`src/rtl/pipe_stage_buffer.sv`:
```
// Inter-stage pipeline register with valid/ready handshake, optional 2-entry skid,
// synchronous flush for branch squash and a saturating stall counter.
module pipe_stage_buffer #(
  parameter int WIDTH     = 16,
  parameter int SKID      = 1,
  parameter int CNT_WIDTH = 16
) (
  input  logic                 clk,
  input  logic                 reset_n,
  input  logic                 in_valid,
  output logic                 in_ready,
  input  logic [WIDTH-1:0]     in_data,
  output logic                 out_valid,
  input  logic                 out_ready,
  output logic [WIDTH-1:0]     out_data,
  input  logic                 flush,
  input  logic                 clr_stats,
  output logic [1:0]           occupancy,
  output logic [CNT_WIDTH-1:0] stall_count
);

  logic                 main_vld_p0;
  logic [WIDTH-1:0]     main_data_p0;
  logic                 skid_vld_p0;
  logic [CNT_WIDTH-1:0] stall_cnt_p0;
  logic                 in_fire;
  logic                 out_fire;

  function automatic logic [CNT_WIDTH-1:0] sat_inc(input logic [CNT_WIDTH-1:0] v);
    return (&v) ? v : v + CNT_WIDTH'(1);
  endfunction

  assign out_valid   = main_vld_p0 & ~flush;
  assign out_data    = main_data_p0;
  assign in_fire     = in_valid & in_ready;
  assign out_fire    = out_valid & out_ready;
  assign occupancy   = {1'b0, main_vld_p0} + {1'b0, skid_vld_p0};
  assign stall_count = stall_cnt_p0;

  // stage p0: main register plus optional skid entry
  if (SKID != 0) begin : g_skid
    logic [WIDTH-1:0] skid_data_p0;

    // skid_vld_p0 is registered, so only flush reaches in_ready combinationally
    assign in_ready = ~skid_vld_p0 & ~flush;

    always_ff @(posedge clk or negedge reset_n) begin
      if (!reset_n) begin
        main_vld_p0  <= 1'b0;
        skid_vld_p0  <= 1'b0;
        main_data_p0 <= '0;
        skid_data_p0 <= '0;
      end else if (flush) begin
        main_vld_p0 <= 1'b0;
        skid_vld_p0 <= 1'b0;
      end else if (out_fire && skid_vld_p0) begin
        main_data_p0 <= skid_data_p0;
        skid_vld_p0  <= 1'b0;
      end else if (in_fire && (!main_vld_p0 || out_fire)) begin
        main_data_p0 <= in_data;
        main_vld_p0  <= 1'b1;
      end else if (in_fire) begin
        skid_data_p0 <= in_data;
        skid_vld_p0  <= 1'b1;
      end else if (out_fire) begin
        main_vld_p0 <= 1'b0;
      end
    end
  end else begin : g_noskid
    assign skid_vld_p0 = 1'b0;
    assign in_ready    = (~main_vld_p0 | out_ready) & ~flush;

    always_ff @(posedge clk or negedge reset_n) begin
      if (!reset_n) begin
        main_vld_p0  <= 1'b0;
        main_data_p0 <= '0;
      end else if (flush) begin
        main_vld_p0 <= 1'b0;
      end else if (in_fire) begin
        main_data_p0 <= in_data;
        main_vld_p0  <= 1'b1;
      end else if (out_fire) begin
        main_vld_p0 <= 1'b0;
      end
    end
  end

  // stall instrumentation, observed on the same edge as the handshake
  always_ff @(posedge clk or negedge reset_n) begin
    if (!reset_n) begin
      stall_cnt_p0 <= '0;
    end else if (clr_stats) begin
      stall_cnt_p0 <= '0;
    end else if (out_valid && !out_ready) begin
      stall_cnt_p0 <= sat_inc(stall_cnt_p0);
    end
  end

endmodule

```
`config.mk`:
```
export PLATFORM = ihp-sg13g2
export DESIGN_NAME = pipe_stage_buffer
export DESIGN_NICKNAME = d
export VERILOG_FILES = /design/src/rtl/pipe_stage_buffer.sv
export SDC_FILE = /design/constraint.sdc
export NUM_CORES = 1
export LEC_CHECK = 0
export ABC_CLOCK_PERIOD_IN_PS = 1700
export BUFFER_PORTS_ARGS = -buffer_cell sg13g2_buf_2
export CORE_MARGIN = 20
export CORE_UTILIZATION = 35
export CTS_CLUSTER_DIAMETER = 60
export DETAILED_ROUTE_END_ITERATION = 10
export GPL_TIMING_DRIVEN = 0
export PLACE_DENSITY = 0.62
export RECOVER_POWER = 100
export SLEW_MARGIN = 20
export SYNTH_ARGS = -nofsm -noshare
export SYNTH_HDL_FRONTEND = slang
export SYNTH_SLANG_ARGS = --single-unit
```
`constraint.sdc`:
```
create_clock -name clk -period 1.7 [get_ports clk]
set_input_delay 0.17 -clock clk [delete_from_list [all_inputs] [get_ports clk]]
set_output_delay 0.17 -clock clk [all_outputs]
set_load 0.01 [all_outputs]
```
==> results.md, run 1 <==
- Result of the run: finished clean
- Wirelength, routed: 8780 microns
- Number of standard-cell rows in the floorplan: 28
- Via count of the first global-routing pass: 1954
- Worst IR Drop VDD: 6540 uV
- Most common flop cell mapped by yosys: sg13g2_dfrbpq_1
- First-pass GRT wire length: 13200 microns
- Number of max-fanout violations in the final report: 0
- CP required: between 1.5 and 2 ns
- Worst slew margin: approximately 85%
- Net count of the mapped netlist: about 240
- Initial core utilization: between 30% and 40%
- Number of flip-flops and latches in the synthesized netlist: 50
- Antenna violations before repair: 0
- Area of combinational cells with multiple inputs: between 1000 and 1500 sq um
- Sequential fraction of the synthesis area: a little under three fifths
- Hold Vio Cnt, Final: 0
- Die outline area: 22700 sq um
- Count of input and output buffers: 56
- Ratio of final minimum period to clock period: 91.5%
- Maximum number of pins on one net before global-route repair: 9
- Crit path time final: ~1.6 ns
- Fraction of layout instances using a drive strength above 1: between 10% and 20%
- H-tree depth: 3
- Placeable Area: roughly 12000 sq um
- Die span in y: approximately 150 microns
- Depth of the critical timing path with buffers and inverters included: 10
- Kind of end point of the critical path: flop
- Worst path cell trace: nand2b_2 > inv_1 > and3_1 > buf_8 > buf_1 > or2_1 > buf_8 > buf_8 > buf_1 > o21ai_1
- Number of nets with antenna violations after routing: 0
- Cts bufs inserted: 9
- Well-tap cell count: 0
- Total Negative Setup Slacks: 0 ns
- Placer Congestion: about 0.49
- Cell depth of the worst flop-to-flop path: 10
- Placed inst area: just under 5000 sq um
- I/O pin cnt: 58
- Post-Syn Instances: 221
- Fmax: around 640 MHz
- Area growth from synthesis to final layout: 16.1%
- Worst reg2reg endpoint: out_data[3]
- Final number of setup-violating endpoints: 0
- Final Slew Violations: 0
- Setup fix buffers added after clock tree synthesis: 0
- Worst path slowest cell: sg13g2_dfrbpq_1
- Design area: ~5000 sq um
- Post-route DRC: 0
- Routed wire length per instance: about 28 microns
- Min-Delay Startpoint: flush
- Worst hold margin: just under 0.07 ns
- Detailed-route via count: around 1900
- Crit path buffers/inverters: 6
- Critical path fanouts, max: 8
- Die outline width: ~150 microns
- Setup repair after global routing missed its margin: false
- Via-per-instance ratio: between 6 and 7
- WHS Path Cells: 2
- Longest individual stage delay on the worst path: approximately 0.24 ns
- Total power density per cell area: between 500 and 600 nW/um^2
- Maximum buffer depth of the clock tree: 2
- Start-to-end type of the worst setup path: flop to flop
- Nature of the critical path startpoint: flop
- FILL cells: 737
- Arrival time of data at the critical path endpoint: around 1.7 ns
- Most numerous cell on the critical path: sg13g2_buf_8
- GRT Residual Overflow: 0
- Worst-Margin Slew: 0.380 ns
- Worst Skew: roughly 0.0028 ns
- Number of optimization iterations in the first detailed-route pass: 4
- Total leakage power: 436 nW
- Final layout net count: 329
- Reg-to-reg slack, setup: roughly 0.15 ns
- Count of maximum capacitance violations: 0
- Path type of the worst min-delay path: input pin to flop
- Number of different library cells in the post-synthesis netlist: 31
- Source-to-sink clock delay at the later pin of the worst-skew pair: between 0.2 and 0.25 ns
- Initial DRC count: 88
- Worst hold endpoint: skid_vld_p0
- Yosys synthesis warning count: 1
- DP HPWL: 6830 microns
- Start of the worst register-to-register path: main_vld_p0
- Post-synthesis instance area: roughly 4300 sq um
- Overall routing resource usage: 5.34%
- Root buffer cell: sg13g2_buf_4
- Diode count: 0
- CTS tree: done
- Cell family with most CP delay: buffers and inverters
- Area taken by flip-flops and latches: ~2400 sq um
- Clock Pin Slew Worst Setup and Hold Paths: 0.05 ns
- Post-Synthesis Mean Instance Area: slightly below 20 sq um
- Number of sinks on the clock net: 50
-- sequential cells by signal (all words and copies together), names as in the netlist --
| register | flops |
|---|---|
| main_vld_p0 | 1 |
| skid_vld_p0 | 1 |
| g_skid.skid_data_p0 | 16 |
| out_data | 16 |
| stall_count | 16 |
-- kinds of logic (layout without fill, tap and decap cells) --
group | after synthesis | after routing | share of synthesized area (%)
flip-flops | 50 | 50 | 57.3
XOR/XNOR | 1 | 1 | 0.340
buffers and inverters | 38 | 128 | 6.79
AO/OA/AOI/OAI | 48 | 48 | 11.4
multiplexers | 20 | 20 | 8.49
AND/OR/NAND/NOR | 64 | 64 | 15.6
-- cells in the final DEF, fill, tap and decap left out, types with 2 or more instances in the layout --
cell,netlist,final
sg13g2_mux2_1,20,20
sg13g2_and2_1,2,2
sg13g2_buf_8,3,3
sg13g2_and4_1,2,2
sg13g2_nand3_1,9,9
sg13g2_buf_4,1,9
sg13g2_nand2_1,4,4
sg13g2_nor4_1,1,4
sg13g2_nor3_1,8,9
sg13g2_and3_1,5,5
sg13g2_nand4_1,6,6
sg13g2_nor2b_1,4,4
sg13g2_buf_1,3,63
sg13g2_a22oi_1,16,16
sg13g2_nor2_1,10,10
sg13g2_dfrbpq_1,50,50
sg13g2_a221oi_1,3,3
sg13g2_a21oi_1,8,9
sg13g2_o21ai_1,19,19
sg13g2_buf_2,4,20
sg13g2_nand2b_1,4,3
sg13g2_inv_1,27,33
-- power breakdown --
group | total [mW] | switching, mW | internal (mW)
Sequential | 1.86 | 0.0522 | 1.80
Clock | 0.463 | 0.257 | 0.206
Combinational | 0.239 | 0.118 | 0.121
-- Yosys cell counts, drive strengths merged, types with 2 or more instances --
library cell | instances | area (sq um)
dfrbpq | 50 | 2450
and3 | 5 | 63.5
nand2 | 5 | 39.9
nor4 | 5 | 98.0
nand3 | 9 | 81.6
nor2b | 4 | 36.3
mux2 | 20 | 363
a221oi | 3 | 43.5
buf | 11 | 143
and2 | 2 | 18.1
o21ai | 19 | 172
nor3 | 9 | 88.9
nand2b | 4 | 36.3
nor2 | 10 | 72.6
a21oi | 9 | 87.1
nand4 | 6 | 65.3
a22oi | 16 | 174
inv | 27 | 147
and4 | 2 | 29.0
-- routing by layer --
layer	track usage, %	wire [microns]	part of all wire, %
Metal2	13.1	4600	52
Metal4	0	97	1.1
Metal5	0	0	0
Metal3	8.76	4080	47
-- through the flow --
stage	util, %	power [mW]	cells	setup WS, ns
2_1_floorplan	-	2.00	221	0.518
3_3_place_gp	41.1	2.12	277	0.442
3_5_place_dp	42.3	2.14	296	0.0726
4_1_cts	43.7	2.60	311	0.0692
5_1_grt	42.7	2.66	311	0.0133
6_report	42.7	2.56	311	0.145
-- what timing repair did --
item                       CTS  global route
setup endpoints to repair    0             8
hold buffers                 0             0
gates resized for setup      0             1
-- final cells by class --
| type | instances | area share (%) |
|---|---|---|
| sequential | 50 | 49.3 |
| inverter | 27 | 2.96 |
| clock buffer | 9 | 2.63 |
| multi-input combinational | 133 | 30.1 |
| clock inverter | 6 | 0.658 |
| buffer | 11 | 2.60 |
| timing repair buffer | 75 | 11.7 |
-- worst max-delay path by stage --
stage | from | endpoint | slack, ns
final | main_vld_p0 | out_data[3] | 0.15
after floorplan | stall_count[1] | stall_count[7] | 0.52
after detailed placement | flush | out_data[2] | 0.07
after CTS | main_vld_p0 | out_data[1] | 0.07
after global routing | main_vld_p0 | out_data[3] | 0.01
after global placement | stall_count[1] | stall_count[7] | 0.44
(Power assumes the default switching activity.)
==> inputs of run 2 (changes only) <==
Settings changed: REMOVE_ABC_BUFFERS set to 1.
==> run 2 against run 1 <==
Worst hold slack improved by 0.0076 ns; register-to-register slack improved by 0.06 ns; highest routed layer unchanged; worst setup slack better by 0.059 ns; fmax is 3.9% higher; utilization down 0.75 points; die area stayed put; power rose by 0.10%; critical path depth is 2 lower; non-clock buffer count decreased by 5; flip-flop and latch count unchanged; sequential share of layout area rose by 0.88 points.
==> results.md, run 2 (synthesis gave the netlist of run 1 again) <==
- Result of the run: finished clean
- Worst-Margin Slew: roughly 0.36 ns
- Die outline area: around 23000 sq um
- Setup fix buffers added after clock tree synthesis: 0
- Routed wire length per instance: 28.9 microns
- CP required: between 1.5 and 2 ns
- Path type of the worst min-delay path: input pin to flop
- Reg-to-reg slack, setup: between 0.2 and 0.25 ns
- Source-to-sink clock delay at the later pin of the worst-skew pair: 0.23 ns
- Arrival time of data at the critical path endpoint: around 1.6 ns
- Initial core utilization: 36.7%
- Placeable Area: 11600 sq um
- Worst Skew: between 0.005 and 0.006 ns
- Fmax: 668 MHz
- Ratio of final minimum period to clock period: between 80% and 90%
- Count of maximum capacitance violations: 0
- Wl on Metal2: 4600 microns
- Worst IR Drop VDD: just over 9000 uV
- Well-tap cell count: 0
- Setup repair after global routing missed its margin: false
- Maximum number of pins on one net before global-route repair: 9
- Via-per-instance ratio: between 6 and 7
- Total Power: between 2 and 3 mW
- Number of sinks on the clock net: 50
- First-pass GRT wire length: roughly 13000 microns
- Antenna violations before repair: 0
- Power share of the combinational group: under 10%
- Worst hold margin: roughly 0.076 ns
- Hold Vio Cnt, Final: 0
- Critical path launch point: main_vld_p0
- CTS Hold Bufs: 0
- H-tree depth: 3
- Post-route DRC: 0
- Detailed-route via count: 1843
- Via count of the first global-routing pass: ~2000
- Design area: 4880 sq um
- Switching Share: 17.0%
- Cells resized by post-CTS repair: 0
- Overall routing resource usage: 5.44%
- Total power density per cell area: around 530 nW/um^2
- Min-Delay Startpoint: flush
- Internal power: 2.13 mW
- Final number of setup-violating endpoints: 0
- Final layout net count: around 320
- GRT Residual Overflow: 0
- Cts bufs inserted: 9
- Final Slew Violations: 0
- Kind of end point of the critical path: flop
- Total length of routed Metal3 wires: between 4000 and 5000 microns
- CTS tree: done
- Worst reg2reg endpoint: out_data[10]
- Count of input and output buffers: 57
- Start-to-end type of the worst setup path: flop to flop
- Fraction of layout instances using a drive strength above 1: 11.1%
- Wirelength, routed: 8830 microns
- Commonest non-fill, non-tap cell in the layout: sg13g2_buf_1
- Worst slew margin: between 80% and 90%
- Diode count: 0
- Initial DRC count: approximately 120
- Die outline width: around 150 microns
- Nature of the critical path startpoint: flop
- Maximum buffer depth of the clock tree: 2
- Total leakage power: 440 nW
- Start of the worst register-to-register path: main_vld_p0
- Net load switching power: between 0.4 and 0.5 mW
- Share of power burned in the clock network: 18.4%
- Area growth from synthesis to final layout: 14.1%
- Die span in y: 151 microns
- Critical path fanouts, max: 8
- Number of optimization iterations in the first detailed-route pass: 4
- Number of nets with antenna violations after routing: 0
- Number of max-fanout violations in the final report: 0
- Root buffer cell: sg13g2_buf_4
- Most frequent cells in the layout: sg13g2_buf_1, sg13g2_dfrbpq_1, sg13g2_inv_1
- Number of standard-cell rows in the floorplan: 28
- I/O pin cnt: 58
- FILL cells: approximately 740
- Cell depth of the worst flop-to-flop path: 8
- Worst setup path end: out_data[10]
- Placed inst area: between 4000 and 5000 sq um
- Crit path time final: 1.50 ns
- Clock Pin Slew Worst Setup and Hold Paths: 0.05 ns
- Relative contribution of sequential cells to total power: approximately 73%
- Placer Congestion: slightly above 0.5
- DP HPWL: around 6800 microns
- Metal4 wire len: between 30 and 40 microns
==> run 2: final cells by class <==
class | count | area, sq um | area share, %
Clock inverter | 6 | 32.7 | 0.670
Multi-Input combinational cell | 133 | 1490 | 30.5
Inverter | 27 | 147 | 3.01
Clock buffer | 9 | 131 | 2.68
Sequential cell | 50 | 2450 | 50.2
Timing Repair Buffer | 81 | 628 | 12.9
==> run 2: power by group through the flow <==
stage | logic (mW) | clock network, mW | registers [mW]
final | 0.232 | 0.472 | 1.86
after global routing | 0.258 | 0.536 | 1.87
after CTS | 0.253 | 0.487 | 1.86
after detailed placement | 0.249 | 0 | 1.88
after global placement | 0.238 | 0 | 1.87
after floorplan | 0.109 | 0 | 1.88
==> run 2: worst min path at each step <==
stage,end,slack [ns],cells after the start
floorplan,stall_count[15],0.22,1
global placement,out_data[5],0.29,2
detailed placement,out_data[7],0.29,2
CTS,skid_vld_p0,0.07,2
global route,skid_vld_p0,0.06,2
finish,skid_vld_p0,0.08,2
==> run 2: critical path, cell delays in order (launching register included) <==
cell and delay [ns]:
sg13g2_dfrbpq_1 0.24, sg13g2_nand2b_1 0.15, sg13g2_inv_1 0.12, sg13g2_and3_1 0.14
sg13g2_buf_1 0.14, sg13g2_buf_2 0.18, sg13g2_or2_1 0.11, sg13g2_buf_1 0.20
sg13g2_o21ai_1 0.10
==> run 2: routing by layer <==
layer	vias to the layer above	global-route usage (%)	part of all wire [%]
Metal5	-	0	0
Metal4	0	0	0.37
Metal3	12	9.33	47
Metal2	836	12.8	52
Metal1	995	-	-
==> run 2: stage by stage <==
stage	setup TNS (ns)	utilization (%)	setup WS, ns	instances
2_1_floorplan	0	-	0.187	210
3_3_place_gp	-3.41	40.0	-0.207	267
3_5_place_dp	0	41.5	0.0968	291
4_1_cts	0	42.9	0.114	306
5_1_grt	0	41.9	0.0605	306
6_report	0	41.9	0.204	306
==> inputs of run 3 (changes only) <==
Settings changed: BUFFER_PORTS_ARGS -buffer_cell sg13g2_buf_2 to not set, DONT_BUFFER_PORTS set to 1, PLACE_DENSITY 0.62 to 0.57.
==> run 3 against run 2 <==
Worst hold slack lost 0.043 ns; utilization shrank 4.4 points; global-route usage shrank 0.38 points; clock skew grew 0.00099 ns; clock power grew 1%; combinational power shrank 41%; fmax shrank 2.6%; sequential power is essentially flat; highest routed layer unchanged; worst setup slack lost 0.040 ns; non-clock buffer count shrank 69; die area is the same; largest power group unchanged.
==> results.md, run 3 (synthesis gave the netlist of run 1 again) <==
- Post-route DRC: 0
- Routed wire length per instance: approximately 35 microns
- Metal3 usage: between 8 and 9%
- Count of input and output buffers: 0
- Layer with the highest usage: Metal2
- Most frequent cells in the layout: sg13g2_dfrbpq_1, sg13g2_inv_1, sg13g2_mux2_1
- Initial core utilization: between 30% and 40%
- Hold Vio Cnt, Final: 0
- CP required: between 1.5 and 2 ns
- Die outline width: around 150 microns
- H-tree depth: 3
- Start of the worst register-to-register path: skid_vld_p0
- Placeable Area: roughly 12000 sq um
- Number of standard-cell rows in the floorplan: 28
- Well-tap cell count: 0
- Number of optimization iterations in the first detailed-route pass: 6
- Setup fix buffers added after clock tree synthesis: 0
- Fraction of layout instances using a drive strength above 1: 7.17%
- Commonest non-fill, non-tap cell in the layout: sg13g2_dfrbpq_1
- Setup repair after global routing missed its margin: false
- Final Slew Violations: 0
- Path type of the worst min-delay path: input pin to async pin
- Nature of the critical path startpoint: flop
- Overall routing resource usage: ~5%
- Worst IR Drop VDD: roughly 4600 uV
- Fraction of Metal4 tracks used by global routing: 0%
- Start-to-end type of the worst setup path: flop to flop
- Count of maximum capacitance violations: 0
- Ratio of final minimum period to clock period: 90.3%
- Number of max-fanout violations in the final report: 0
- DP HPWL: approximately 6000 microns
- Antenna violations before repair: 0
- Root buffer cell: sg13g2_buf_4
- Die outline area: about 23000 sq um
- Fmax: roughly 650 MHz
- Total Power: 2.50 mW
- GRT Residual Overflow: 0
- I/O pin cnt: 58
- Kind of end point of the critical path: flop
- Worst slew margin: a little under nine tenths
- Via count of the first global-routing pass: approximately 1700
- Number of nets with antenna violations after routing: 0
- Worst Skew: ~0.0063 ns
- Final number of setup-violating endpoints: 0
- Via-per-instance ratio: 6.92
- Critical path launch point: skid_vld_p0
- Detailed-route via count: between 1500 and 2000
- Area growth from synthesis to final layout: 2.16%
- Final layout net count: about 260
- CTS tree: done
- Critical path fanouts, max: 8
- Number of sinks on the clock net: 50
- Worst hold margin: roughly 0.032 ns
- Initial DRC count: 87
- Total power density per cell area: ~570 nW/um^2
- Total leakage power: 469 nW
- Wirelength, routed: 8330 microns
- First-pass GRT wire length: ~12000 microns
- Source-to-sink clock delay at the later pin of the worst-skew pair: 0.23 ns
- Die span in y: 151 microns
- Diode count: 0
- Arrival time of data at the critical path endpoint: roughly 1.7 ns
- Cts bufs inserted: 9
- Placer Congestion: 0.498
- Maximum buffer depth of the clock tree: 2
- Clock Pin Slew Worst Setup and Hold Paths: ~0.05 ns
- Final core utilization: between 30 and 40%
- Metal2 track demand over resource in global routing: 12.4%
- Result of the run: finished clean
- Worst-Margin Slew: roughly 0.38 ns
- Crit path time final: about 1.5 ns
- Maximum number of pins on one net before global-route repair: a little over 50
[run 3: what timing repair did]
item	in CTS	in global routing
resized for setup	3	3
endpoints found under the setup margin	8	8
hold buffers	2	0
pin swaps	0	0
gates cloned	0	0
endpoints found under the hold margin	9	0
[run 3: area by class of cell]
cell class | count | area (sq um)
flip-flops and latches | 50 | 2450
clock buffers | 9 | 131
fillers | 740 | 7270
inverters | 27 | 149
repair buffers | 12 | 111
clock inverters | 6 | 32.7
multi-input cells | 133 | 1500
[run 3: path summary, 6_finish.rpt]
kind                                           end  slack (ns)  cells past startpoint
setup / recovery                       out_data[8]        0.16                      7
hold / removal                      stall_count[5]        0.03                      0
setup reg to reg                       out_data[8]        0.16                      7
hold reg to reg                        out_data[9]        0.32                      2
max in group asynchronous   g_skid.skid_data_p0[9]        1.60                      0
min in group clk           g_skid.skid_data_p0[12]        0.06                      1
[run 3: metrics by stage]
stage / instance area (sq um) / worst slack, ns / setup TNS (ns) / instances
finish: 4370 / 0.164 / 0 / 237
CTS: 4410 / 0.0355 / 0 / 237
floorplan: 4130 / 0.187 / 0 / 210
global route: 4370 / 0.0465 / 0 / 237
detailed placement: 4200 / -0.160 / -1.19 / 220
global placement: 4130 / -0.298 / -4.96 / 210
[run 3: critical path: stages (launching register included)]
cell and delay [ns]:
sg13g2_dfrbpq_1 0.23, sg13g2_nor2_1 0.19, sg13g2_and3_1 0.23, sg13g2_buf_1 0.21, sg13g2_or2_1 0.17, sg13g2_buf_2 0.15
sg13g2_buf_2 0.17, sg13g2_o21ai_1 0.07
[run 3: layer usage]
metal | wire length (microns) | share of wire (%) | vias to the layer above
Metal1 | - | - | 854
Metal2 | 4380 | 53 | 768
Metal3 | 3890 | 47 | 17
Metal4 | 58 | 0.70 | 0
Metal5 | 0 | 0 | -
[run 3: power breakdown]
| part | total, mW | internal, mW | switching, mW |
|---|---|---|---|
| combinational | 0.138 | 0.0818 | 0.0561 |
| clock | 0.478 | 0.206 | 0.271 |
| sequential | 1.88 | 1.81 | 0.0741 |
